[src/rtl/display_scanner.sv]
// ---------------------------------------------------------------------------
// display_scanner
// Time-multiplexed seven-segment scanner for DIGITS displays sharing one
// segment bus. A prescaler divides each digit slot into a dark (blank) lead-in
// and a lit interval. Digit data is double buffered: loads land in a shadow
// register and are promoted to the active register only at a frame boundary,
// so a frame is never torn.
//
// Parameters:
//   DIGITS       number of multiplexed digits (2..8)
//   PRESCALE     clock cycles per digit slot (>= 2)
//   BLANK_CYCLES leading dark cycles of each slot (0 <= BLANK_CYCLES < PRESCALE)
//
// Ports:
//   clk          system clock
//   reset        synchronous active-high reset
//   digit_data   hex nibble per digit, nibble i = bits [4i+3:4i]
//   digit_en     per-digit enable, 0 blanks the digit
//   load         capture digit_data/digit_en into the shadow buffer
//   segs         active-high segments, bit0 = a ... bit6 = g (registered)
//   an           active-high one-hot digit select or all-zero (registered)
//   frame_done   one-cycle pulse with the first output cycle of each new frame
//
// Build option:
//   DISPLAY_SCANNER_LZB_EN  enables leading-zero blanking on the active buffer
// ---------------------------------------------------------------------------
module display_scanner #(
  parameter int unsigned DIGITS       = 4,
  parameter int unsigned PRESCALE     = 50000,
  parameter int unsigned BLANK_CYCLES = 2
) (
  input  logic                  clk,
  input  logic                  reset,
  input  logic [4*DIGITS-1:0]   digit_data,
  input  logic [DIGITS-1:0]     digit_en,
  input  logic                  load,
  output logic [6:0]            segs,
  output logic [DIGITS-1:0]     an,
  output logic                  frame_done
);

  localparam int unsigned CNT_W  = $clog2(PRESCALE);
  localparam int unsigned IDX_W  = $clog2(DIGITS);
  localparam int unsigned DATA_W = 4 * DIGITS;

  localparam logic [CNT_W-1:0] CNT_MAX = CNT_W'(PRESCALE - 1);
  localparam logic [IDX_W-1:0] IDX_MAX = IDX_W'(DIGITS - 1);

  // Hex nibble to gfedcba segment pattern
  function automatic logic [6:0] hex7(input logic [3:0] nib);
    logic [6:0] seg;
    case (nib)
      4'h0: seg = 7'h3F;
      4'h1: seg = 7'h06;
      4'h2: seg = 7'h5B;
      4'h3: seg = 7'h4F;
      4'h4: seg = 7'h66;
      4'h5: seg = 7'h6D;
      4'h6: seg = 7'h7D;
      4'h7: seg = 7'h07;
      4'h8: seg = 7'h7F;
      4'h9: seg = 7'h6F;
      4'hA: seg = 7'h77;
      4'hB: seg = 7'h7C;
      4'hC: seg = 7'h39;
      4'hD: seg = 7'h5E;
      4'hE: seg = 7'h79;
      default: seg = 7'h71;
    endcase
    return seg;
  endfunction

  logic [CNT_W-1:0]  r_cnt;
  logic [IDX_W-1:0]  r_idx;
  logic [DATA_W-1:0] r_act_data;
  logic [DIGITS-1:0] r_act_en;
  logic [DATA_W-1:0] r_shd_data;
  logic [DIGITS-1:0] r_shd_en;
  logic              r_pending;
  logic [6:0]        r_segs;
  logic [DIGITS-1:0] r_an;
  logic              r_wrap_q;
  logic              r_frame_done;

  logic              w_cnt_wrap;
  logic              w_frame_wrap;
  logic [CNT_W-1:0]  w_cnt_nxt;
  logic [IDX_W-1:0]  w_idx_nxt;
  logic [DATA_W-1:0] w_act_data_nxt;
  logic [DIGITS-1:0] w_act_en_nxt;
  logic [DATA_W-1:0] w_shd_data_nxt;
  logic [DIGITS-1:0] w_shd_en_nxt;
  logic              w_pending_nxt;

  logic              w_show;
  logic [3:0]        w_nib;
  logic              w_sel_en;
  logic              w_sel_sup;
  logic [DIGITS-1:0] w_onehot;
  logic [DIGITS-1:0] w_sup;
  logic              w_lit;
  logic [6:0]        w_segs_nxt;
  logic [DIGITS-1:0] w_an_nxt;

  // Slot/frame counters and double-buffer update
  always_comb begin
    w_cnt_wrap     = (r_cnt == CNT_MAX);
    w_frame_wrap   = w_cnt_wrap && (r_idx == IDX_MAX);
    w_cnt_nxt      = w_cnt_wrap ? '0 : r_cnt + CNT_W'(1);
    w_idx_nxt      = r_idx;
    w_act_data_nxt = r_act_data;
    w_act_en_nxt   = r_act_en;
    w_shd_data_nxt = r_shd_data;
    w_shd_en_nxt   = r_shd_en;
    w_pending_nxt  = r_pending;

    if (w_cnt_wrap) begin
      w_idx_nxt = w_frame_wrap ? '0 : r_idx + IDX_W'(1);
    end

    if (load) begin
      w_shd_data_nxt = digit_data;
      w_shd_en_nxt   = digit_en;
    end

    if (w_frame_wrap) begin
      // A load on the boundary edge bypasses the shadow and wins over it
      if (load) begin
        w_act_data_nxt = digit_data;
        w_act_en_nxt   = digit_en;
      end else if (r_pending) begin
        w_act_data_nxt = r_shd_data;
        w_act_en_nxt   = r_shd_en;
      end
      w_pending_nxt = 1'b0;
    end else if (load) begin
      w_pending_nxt = 1'b1;
    end
  end

  // Dark lead-in of each slot
  generate
    if (BLANK_CYCLES == 0) begin : g_no_blank
      assign w_show = 1'b1;
    end else begin : g_blank
      assign w_show = (r_cnt >= CNT_W'(BLANK_CYCLES));
    end
  endgenerate

`ifdef DISPLAY_SCANNER_LZB_EN
  // A digit is a leading zero when it and every enabled digit above it is 0
  always_comb begin
    logic hi_zero;
    logic nib_zero;
    hi_zero  = 1'b1;
    nib_zero = 1'b0;
    w_sup    = '0;
    for (int i = int'(DIGITS) - 1; i >= 0; i--) begin
      nib_zero = (r_act_data[4*i +: 4] == 4'h0);
      if (i != 0) begin
        w_sup[i] = hi_zero && nib_zero;
      end
      hi_zero = hi_zero && (!r_act_en[i] || nib_zero);
    end
  end
`else
  assign w_sup = '0;
`endif

  // Current-digit select and output decode
  always_comb begin
    w_nib     = 4'h0;
    w_sel_en  = 1'b0;
    w_sel_sup = 1'b0;
    w_onehot  = '0;
    for (int unsigned i = 0; i < DIGITS; i++) begin
      if (r_idx == IDX_W'(i)) begin
        w_nib       = r_act_data[4*i +: 4];
        w_sel_en    = r_act_en[i];
        w_sel_sup   = w_sup[i];
        w_onehot[i] = 1'b1;
      end
    end
    w_lit      = w_show && w_sel_en && !w_sel_sup;
    w_segs_nxt = w_lit ? hex7(w_nib) : 7'h00;
    w_an_nxt   = w_lit ? w_onehot : '0;
  end

  // State and registered outputs
  always_ff @(posedge clk) begin
    if (reset) begin
      r_cnt        <= '0;
      r_idx        <= '0;
      r_act_data   <= '0;
      r_act_en     <= '0;
      r_shd_data   <= '0;
      r_shd_en     <= '0;
      r_pending    <= 1'b0;
      r_segs       <= '0;
      r_an         <= '0;
      r_wrap_q     <= 1'b0;
      r_frame_done <= 1'b0;
    end else begin
      r_cnt        <= w_cnt_nxt;
      r_idx        <= w_idx_nxt;
      r_act_data   <= w_act_data_nxt;
      r_act_en     <= w_act_en_nxt;
      r_shd_data   <= w_shd_data_nxt;
      r_shd_en     <= w_shd_en_nxt;
      r_pending    <= w_pending_nxt;
      r_segs       <= w_segs_nxt;
      r_an         <= w_an_nxt;
      // Delayed one extra cycle so the pulse lines up with digit 0's first output
      r_wrap_q     <= w_frame_wrap;
      r_frame_done <= r_wrap_q;
    end
  end

  assign segs       = r_segs;
  assign an         = r_an;
  assign frame_done = r_frame_done;

endmodule

[config.mk]
export PLATFORM = ihp-sg13g2
export DESIGN_NAME = display_scanner
export DESIGN_NICKNAME = d
export VERILOG_FILES = /design/src/rtl/display_scanner.sv
export SDC_FILE = /design/constraint.sdc
export NUM_CORES = 1
export LEC_CHECK = 0
export BUFFER_PORTS_ARGS = -buffer_cell sg13g2_buf_2
export CAP_MARGIN = 10
export CORE_ASPECT_RATIO = 0.9
export CORE_MARGIN = 24
export CORE_UTILIZATION = 55
export CTS_BUF_LIST = sg13g2_buf_2 sg13g2_buf_4 sg13g2_buf_8
export CTS_CLUSTER_SIZE = 6
export DETAILED_ROUTE_END_ITERATION = 12
export PLACE_DENSITY = 0.78
export SYNTH_ARGS = -nofsm -noshare
export SYNTH_HDL_FRONTEND = slang
export SYNTH_SLANG_ARGS = --single-unit
[constraint.sdc]
create_clock -name clk -period 1.7 [get_ports clk]
set_input_delay 0.085 -clock clk [delete_from_list [all_inputs] [get_ports clk]]
set_output_delay 0.085 -clock clk [all_outputs]
set_load 0.005 [all_outputs]
==> results.py, run 1 <==
metrics = {
    "status": {
        "status": "finished, violations left",
        "violations": "max-fanout violations",
    },
    "placed_design": {
        "io_buffers": 34,
        "placed_area_mm2": 0.00691,
        "numPlacedInstances": 418,
        "gp_congestion": 0.492,
        "dp_hpwl_um": 7140,
        "pre_cts_ws_ns": 0.252,
    },
    "floorplan": {
        "core_area_mm2": 0.0105,
        "fp.dieW_um": 159,
        "n_tap_cell": 0,
        "ios": 35,
        "start_util_pct": 58.3,
        "rows": 25,
        "fp.dieArea_mm2": 0.0235,
        "fp.dieH_um": 148,
    },
    "finish": {
        "diodes": 0,
        "area_delta_synth_final_pct": 25.8,
        "layout.cells.non_filler": 464,
        "nets": 481,
        "drive_gt1_share_pct": 12.3,
        "final_area_mm2": 0.00768,
    },
    "logic_synthesis": {
        "yosysWarnings": 1,
        "avgSynthCellArea_um2": 19.8,
        "synth-main-ff-cell": "dfrbpq_1",
        "yosys.area.top_type": "dfrbpq_1",
        "syn_area_mm2": 0.00611,
        "synth_top_area_share_pct": 57.8,
        "synth.area.top_cells": "dfrbpq_1 58%, mux2_1 6.2%, nor2b_1 4.0%, nand2_1 3.9%, mux4_1 3.1%",
        "synth_cell_type_count": 31,
        "synthTopCellsByCount": "72 x dfrbpq_1, 33 x nand2_1, 27 x nor2b_1, 24 x nor2_1",
        "synth_seq_cells": 72,
        "yosysSeqAreaShare_pct": 57.8,
        "synthCells": 308,
        "synth.most_common_cell": "dfrbpq_1",
    },
    "clocking": {
        "cts_resized": 0,
        "h-tree-depth": 4,
        "cts-root-buf": "buf_4",
        "insertion_delay_ns": 0.33,
        "postCtsSetupBuffers": 0,
        "cts_buffers": 17,
        "hold_buffers": 21,
        "cts.sinks": 72,
        "cts_tree": "built",
        "clk_pin_slew_ns": 0.03,
        "clockBufferDepth": 2,
    },
    "setup_path": {
        "cp_max_fo": 8,
        "timing.rr.end": "r_act_data[15]",
        "cp.arrival_ns": 1.67,
        "required_ns": 1.92,
        "endpoint_kind": "flop",
        "r2r_slack_ns": 0.25,
        "crit_type": "flop to flop",
        "critPathLaunch": "r_cnt[10]",
        "rr_worst_depth": 6,
        "critPathLaunchType": "flop",
        "r2r-start": "r_cnt[10]",
    },
    "drt": {
        "drtIter0Drc": 121,
        "ant_nets": 0,
        "routed_wl_um": 9470,
        "vias": 2416,
        "drt_pass1_iterations": 4,
        "drt-wirelength-per-cell_um": 20.4,
        "post_drt_via_cell_ratio": 5.21,
        "drc": 0,
    },
    "global_routing": {
        "grt_pass1_wl_um": 15400,
        "grtUsageTotal_pct": 5.76,
        "antenna_found_initial": 0,
        "globalRouteOverflowTotal": 0,
        "grt_pass1_vias": 2564,
        "grt_max_degree": 17,
    },
    "min_path": {
        "holdPathStages": 3,
        "whs_endpoint": "r_shd_en[0]",
        "min-delay-start": "load",
        "hp-class": "input port to flop",
    },
    "power_and_ir_drop": {
        "leakagePower_nw": 218,
        "power_density_mw_per_mm2": 474,
        "peakVddDrop_uv": 6610,
    },
    "sta": {
        "relSlewSlack_pct": 89.7,
        "rsz0062_at_grt": "no",
        "worst_slew_pin_slew_ns": 0.259,
        "maxSlewViolCount": 0,
        "drv_fanout": 1,
        "fin_worst_skew_ns": 0.00249,
        "fmax_mhz": 690,
        "period_needed_ns": 1.45,
        "setup-tns-final_ns": 0,
        "fin_crit_sh_pct": 85.2,
        "setup_viol": 0,
        "setup_ws_ns": 0.251,
        "hold_violations": 0,
    },
    "run": {
        "drv_cap": 0,
    },
}
[per-stage QoR]
step                total power, mW  utilization [%]  hold slack [ns]
floorplan                      2.42                -            0.205
global placement               2.45             65.9            0.247
detailed placement             2.46             65.9            0.249
CTS                            3.66             73.3           0.0169
global route                   3.76             73.3           0.0319
finish                         3.64             73.3           0.0220
[routing by layer]
metal / vias up / wire, um / global-route usage [%]
Metal5: - / 0 / 0
Metal2: 1049 / 4900 / 14.1
Metal1: 1340 / - / -
Metal3: 27 / 4360 / 9.52
Metal4: 0 / 211 / 0
[state kept, by name (all words and copies together) (netlist names)]
| register | cells |
|---|---|
| r_shd_data | 16 |
| r_shd_en | 4 |
| r_wrap_q | 1 |
| r_pending | 1 |
| frame_done | 1 |
| r_act_en | 4 |
| r_cnt | 16 |
| an | 4 |
| r_act_data | 16 |
| r_idx | 2 |
| segs | 7 |
[kinds of logic (layout without fill, tap and decap cells)]
kind of cell              Yosys count  in the layout  synth area share [%]
other                               1             72                 0.119
xor gates and xnor gates           19             19                  4.52
AOI/OAI and AO/OA                  31             31                  5.14
and+or+nand+nor                   136            136                  19.5
buffers and inverters              23            108                  3.59
DFF                                72             72                  57.8
muxes                              26             26                  9.36
[power breakdown]
part / total [mW] / internal (mW) / switching, mW
combinational: 0.131 / 0.0652 / 0.0658
sequential: 2.34 / 2.33 / 0.00909
clock: 1.18 / 0.723 / 0.453
[how the worst max path moves through the flow]
stage,slack [ns],to,depth (start not counted)
after global placement,0.34,r_act_data[8],6
after detailed placement,0.25,r_act_data[6],6
final,0.25,r_act_data[15],6
after floorplan,0.52,r_cnt[15],5
after CTS,0.22,r_act_data[15],6
after global routing,0.15,r_act_data[15],6
[placed cells by master (no fill, tap or decap), types with 21 or more instances in the layout]
master and count:
nand2_1 33, nor2b_1 27, buf_1 23, buf_2 34
nor2_1 24, dfrbpq_1 72, mux2_1 21, dlygate4sd3_1 21
nand2b_1 21, tiehi 72
[worst max-delay path, cell delays in order, from the launching register on]
cell,delay (ns)
dfrbpq_1,0.20
or4_1,0.24
nor4_2,0.19
and2_2,0.18
nand2_2,0.14
buf_1,0.21
mux2_1,0.17
[area by class of cell]
class	count	area [um^2]
fill	473	2790
sequential	72	3530
clock inverter	8	43.5
clock buffer	17	392
tie	72	523
inverter	5	27.2
multi-input combinational	212	2350
timing repair buffer	78	818
(Power assumes the default switching activity.)
==> run 2: changes to the inputs <==
- CORE_ASPECT_RATIO: 0.9 -> 0.75
==> run 2 against run 1 <==
Net effect: the run still ends with max-fanout violations unresolved; clock-buffer cell count did not move; maximum frequency rose by 3.1%; sequential power barely moved; critical path depth did not move; via count rose by 1.7%; cell count rose by 0.22%; sequential share of layout area fell by 0.065 points; routed wire length rose by 0.86%; clock power barely moved; register-to-register slack improved by 0.04 ns; critical path type unchanged; highest routed layer is now Metal5.
==> results.py, run 2 (synthesis results as in run 1) <==
metrics = {
    "drt": {
        "drt_pass1_iterations": 4,
        "routed_wl_um": 9550,
        "vias": 2456,
        "post_drt_via_cell_ratio": 5.28,
        "drc": 0,
        "drtIter0Drc": 87,
        "drt-wirelength-per-cell_um": 20.5,
        "ant_nets": 0,
    },
    "global_routing": {
        "globalRouteOverflowTotal": 0,
        "grt_pass1_wl_um": 15600,
        "grt_max_degree": 17,
        "grt_pass1_vias": 2587,
        "grtUsageTotal_pct": 5.79,
        "antenna_found_initial": 0,
    },
    "sta": {
        "hold_violations": 0,
        "fin_crit_sh_pct": 82.7,
        "setup-tns-final_ns": 0,
        "relSlewSlack_pct": 88.8,
        "rsz0062_at_grt": "no",
        "drv_fanout": 1,
        "fmax_mhz": 712,
        "worst_slew_pin_slew_ns": 0.280,
        "setup_viol": 0,
        "hold_ws_ns": 0.0118,
        "period_needed_ns": 1.41,
        "setup_ws_ns": 0.295,
        "fin_worst_skew_ns": 0.00402,
        "maxSlewViolCount": 0,
    },
    "placed_design": {
        "numPlacedInstances": 419,
        "placed_area_mm2": 0.00692,
        "pre_cts_ws_ns": 0.297,
        "gp_congestion": 0.504,
        "io_buffers": 34,
        "dp_hpwl_um": 7230,
    },
    "setup_path": {
        "critPathSlowestCell": "or4_1",
        "critPathLaunch": "r_cnt[10]",
        "required_ns": 1.91,
        "cp_max_fo": 8,
        "path_cells": "or4_1 -> nor4_2 -> and2_2 -> nand2_2 -> buf_1 -> mux2_1",
        "r2r-start": "r_cnt[10]",
        "crit_type": "flop to flop",
        "slowest_delay_ns": 0.23,
        "cp.arrival_ns": 1.62,
        "critPathLaunchType": "flop",
        "endpoint_kind": "flop",
    },
    "floorplan": {
        "n_tap_cell": 0,
        "core_area_mm2": 0.0106,
        "ios": 35,
        "fp.dieW_um": 170,
        "start_util_pct": 57.8,
        "fp.dieArea_mm2": 0.0236,
        "fp.dieH_um": 139,
        "rows": 23,
    },
    "min_path": {
        "hp-class": "input port to flop",
        "min-delay-start": "load",
    },
    "clocking": {
        "h-tree-depth": 4,
        "cts-root-buf": "buf_4",
        "insertion_delay_ns": 0.33,
        "cts_buffers": 17,
        "postCtsSetupBuffers": 0,
        "cts_tree": "built",
        "hold_buffers": 21,
        "clockBufferDepth": 2,
        "cts.sinks": 72,
        "cts_resized": 0,
        "clk_pin_slew_ns": 0.03,
    },
    "finish": {
        "final_area_mm2": 0.00769,
        "diodes": 0,
        "area_delta_synth_final_pct": 26.0,
        "top_regs": "r_act_data x16, r_cnt x16, r_shd_data x16",
        "layout.cells.non_filler": 465,
        "nets": 482,
        "drive_gt1_share_pct": 12.7,
        "final_cell_mix": "72 x dfrbpq_1, 72 x tiehi, 36 x buf_2, 33 x nand2_1, 27 x nor2b_1",
    },
    "status": {
        "violations": "max-fanout violations",
        "status": "finished, violations left",
    },
    "run": {
        "drv_cap": 0,
    },
    "power_and_ir_drop": {
        "leakagePower_nw": 229,
        "power_density_mw_per_mm2": 474,
        "peakVddDrop_uv": 14800,
    },
}
-- run 2: cell types whose count changed in the layout (fill, tap and decap cells not counted) --
cell   change
buf_1      -1
buf_2      +2
-- run 2: critical path: cells and delay by family (launching register included) --
| kind | cells | cell delay, ns |
|---|---|---|
| buf+inv | 1 | 0.21 |
| mux | 1 | 0.18 |
| simple gates | 4 | 0.71 |
| flops | 1 | 0.20 |
-- run 2: metrics by stage --
stage	util (%)	power (mW)
floorplan	-	2.42
global placement	65.5	2.46
detailed placement	65.5	2.46
CTS	72.9	3.67
global route	72.9	3.76
finish	72.9	3.65
-- run 2: layout make-up --
cell class,count,area [um^2]
clock buffer,17,392
timing repair buffer,79,829
clock inverter,8,43.5
sequential,72,3530
inverter,5,27.2
multi-input combinational,212,2350
tie,72,523
fill,451,2860
-- run 2: worst paths after layout --
kind                                 endpoint  slack, ns  depth (start not counted)
worst min register to register     frame_done       0.27                          1
worst max register to register  r_act_data[9]       0.29                          6
worst min-delay path                r_pending       0.01                          3
worst max-delay path            r_act_data[9]       0.29                          6
-- run 2: where the power goes --
part	total (mW)	switching, mW	internal, mW
Sequential	2.34	0.00967	2.33
Clock	1.18	0.459	0.722
Combinational	0.132	0.0659	0.0658
Total	3.65	0.534	3.11
-- run 2: per-layer routing --
layer	up-vias	global-route usage (%)	wire length (um)
Metal1	1333	-	-
Metal2	1086	13.6	4810
Metal3	35	9.91	4550
Metal4	2	0	178
Metal5	-	0	9
==> run 3: changes to the inputs <==
- ABC_AREA: not set -> 1
- CORE_UTILIZATION: 55 -> 54
- PLACE_DENSITY: 0.78 -> 0.8
- clock period: 1.7 -> 1.23 ns (I/O delays scaled with it)
==> run 3 against run 2 <==
Net effect: the flow finishes with violations (max-fanout violations, negative setup slack); sequential cell count unchanged; sequential share of layout area fell by 2.4 points; largest cell class unchanged; clock-buffer cell count unchanged; utilization grew 4.3 points; combinational power is 62% higher; routed wire length is 20% higher.
==> results.py, run 3 <==
metrics = {
    "drt": {
        "post_drt_via_cell_ratio": 5.16,
        "drc": 0,
        "drt-wirelength-per-cell_um": 20.1,
        "metal2Wirelength_um": 6220,
        "ant_nets": 0,
        "wl_metal3_um": 4800,
        "wl_metal4_um": 445,
        "drtIter0Drc": 170,
        "drt_pass1_iterations": 4,
        "vias": 2945,
        "routed_wl_um": 11500,
    },
    "placed_design": {
        "pre_cts_ws_ns": -0.0837,
        "gp_congestion": 0.516,
        "placed_area_mm2": 0.00710,
        "io_buffers": 34,
        "dp_hpwl_um": 8010,
        "numPlacedInstances": 511,
    },
    "floorplan": {
        "n_tap_cell": 0,
        "start_util_pct": 56.8,
        "ios": 35,
        "rows": 23,
        "fp.dieArea_mm2": 0.0236,
        "fp.dieH_um": 139,
        "core_area_mm2": 0.0106,
        "fp.dieW_um": 170,
    },
    "global_routing": {
        "grt_use_metal3_pct": 10.4,
        "grt_pass1_wl_um": 17500,
        "globalRouteOverflowTotal": 0,
        "grt_pass1_vias": 2958,
        "use_metal4_pct": 0,
        "grtUsageTotal_pct": 6.43,
        "grt_max_degree": 17,
        "grt-busiest-layer": "Metal2",
        "antenna_found_initial": 0,
        "grtUsagemetal2_pct": 15.9,
    },
    "finish": {
        "nets": 588,
        "final_cell_mix": "72 x nor2_1, 72 x tiehi, 65 x dfrbpq_1, 50 x inv_1, 49 x buf_1",
        "layout.cells.non_filler": 571,
        "top_regs": "r_act_data x16, r_cnt x16, r_shd_data x16",
        "final_core_util_pct": 77.2,
        "final_area_mm2": 0.00815,
        "drive_gt1_share_pct": 20.8,
        "diodes": 0,
        "area_delta_synth_final_pct": 35.9,
    },
    "clocking": {
        "clk_pin_slew_ns": 0.04,
        "cts_tree": "built",
        "h-tree-depth": 4,
        "cts.sinks": 72,
        "clockBufferDepth": 2,
        "cts_buffers": 17,
        "insertion_delay_ns": 0.34,
        "cts-root-buf": "buf_4",
    },
    "setup_path": {
        "r2r_slack_ns": -0.07,
        "rr_worst_depth": 10,
        "timing.rr.end": "r_act_data[3]",
        "crit_type": "flop to flop",
        "r2r-start": "r_cnt[1]",
        "endpoint_kind": "flop",
        "critPathLaunchType": "flop",
        "cp.arrival_ns": 1.52,
        "required_ns": 1.45,
        "cp_max_fo": 5,
    },
    "min_path": {
        "whs_endpoint": "r_shd_data[15]",
        "holdPathStages": 4,
        "hp-class": "input port to flop",
        "min-delay-start": "digit_data[15]",
    },
    "logic_synthesis": {
        "synth_cell_type_count": 25,
        "yosys.area.top_type": "dfrbpq_1",
        "synth_top_area_share_pct": 58.8,
        "synth_seq_cells": 72,
        "yosysSeqAreaShare_pct": 58.8,
        "synthTopCellsByCount": "88 x nor2_1, 72 x dfrbpq_1, 49 x inv_1, 40 x a21oi_1, 22 x nand2_1",
        "synth.area.top_cells": "dfrbpq_1 59%, nor2_1 11%, a21oi_1 6.1%, inv_1 4.4%, nand2_1 2.7%",
        "synth.most_common_cell": "nor2_1",
        "synth-main-ff-cell": "dfrbpq_1",
        "syn_area_mm2": 0.00599,
        "yosysWarnings": 1,
        "synthCells": 376,
        "avgSynthCellArea_um2": 15.9,
    },
    "power_and_ir_drop": {
        "peakVddDrop_uv": 9640,
        "power_density_mw_per_mm2": 623,
        "leakagePower_nw": 202,
        "p_total_mw": 5.08,
    },
    "sta": {
        "hold_violations": 0,
        "relSlewSlack_pct": 91.9,
        "setup_viol": 13,
        "rsz0062_at_grt": "yes",
        "maxSlewViolCount": 0,
        "fmax_mhz": 767,
        "period_needed_ns": 1.30,
        "setup_ws_ns": -0.0735,
        "fin_crit_sh_pct": 106,
        "hold_ws_ns": 0.0219,
        "worst_slew_pin_slew_ns": 0.202,
        "drv_fanout": 1,
        "setup-tns-final_ns": -0.413,
        "fin_worst_skew_ns": 0.00742,
    },
    "status": {
        "status": "finished, violations left",
        "violations": "max-fanout violations, negative setup slack",
    },
    "run": {
        "drv_cap": 0,
    },
}
[run 3: what timing repair did]
action,4_1_cts,5_1_grt
hold endpoints to repair,16,0
pin swaps,1,15
hold buffers,15,0
setup endpoints to repair,14,44
setup buffers,14,18
gates resized for setup,10,49
[run 3: metal layers]
metal | vias to the layer above | part of all wire (%)
Metal1 | 1576 | -
Metal2 | 1280 | 54
Metal3 | 89 | 42
Metal4 | 0 | 3.9
Metal5 | - | 0
[run 3: worst max-delay path by stage]
stage	from	endpoint	slack (ns)	cells after the start
3_5_place_dp	r_idx[0]	segs[0]	-0.08	9
5_1_grt	r_cnt[1]	r_act_data[3]	-0.22	10
2_1_floorplan	r_cnt[1]	r_cnt[15]	-0.03	9
4_1_cts	r_cnt[1]	r_cnt[15]	-0.03	9
3_3_place_gp	r_idx[0]	segs[0]	0.002	9
6_report	r_cnt[1]	r_act_data[3]	-0.07	10
[run 3: area by class of cell]
cell class	count	area, um^2
repair buffers	115	1160
multi-input cells	238	2200
flip-flops and latches	72	3540
tie cells	72	523
clock inverters	8	43.5
fillers	458	2410
clock buffers	17	392
inverters	49	287
[run 3: cell families after synthesis]
family,after synthesis,synth area share (%)
compound gates,75,12.4
buf+inv,65,6.39
flops,72,58.8
other cells,1,0.121
simple gates,163,22.2
[run 3: critical path, stage by stage (launching register included)]
cell and delay, ns:
dfrbpq_2 0.19, nand2_2 0.06, nor3_2 0.10, buf_2 0.12, and3_1 0.13, nand3_1 0.13
buf_1 0.11, buf_2 0.10, buf_8 0.08, o21ai_1 0.11, a21oi_1 0.05
[run 3: report_power, final]
group	switching, mW	total [mW]	internal [mW]
Clock	0.638	1.64	0.999
Combinational	0.118	0.214	0.0969
Sequential	0.00861	3.23	3.22
Total	0.764	5.08	4.32
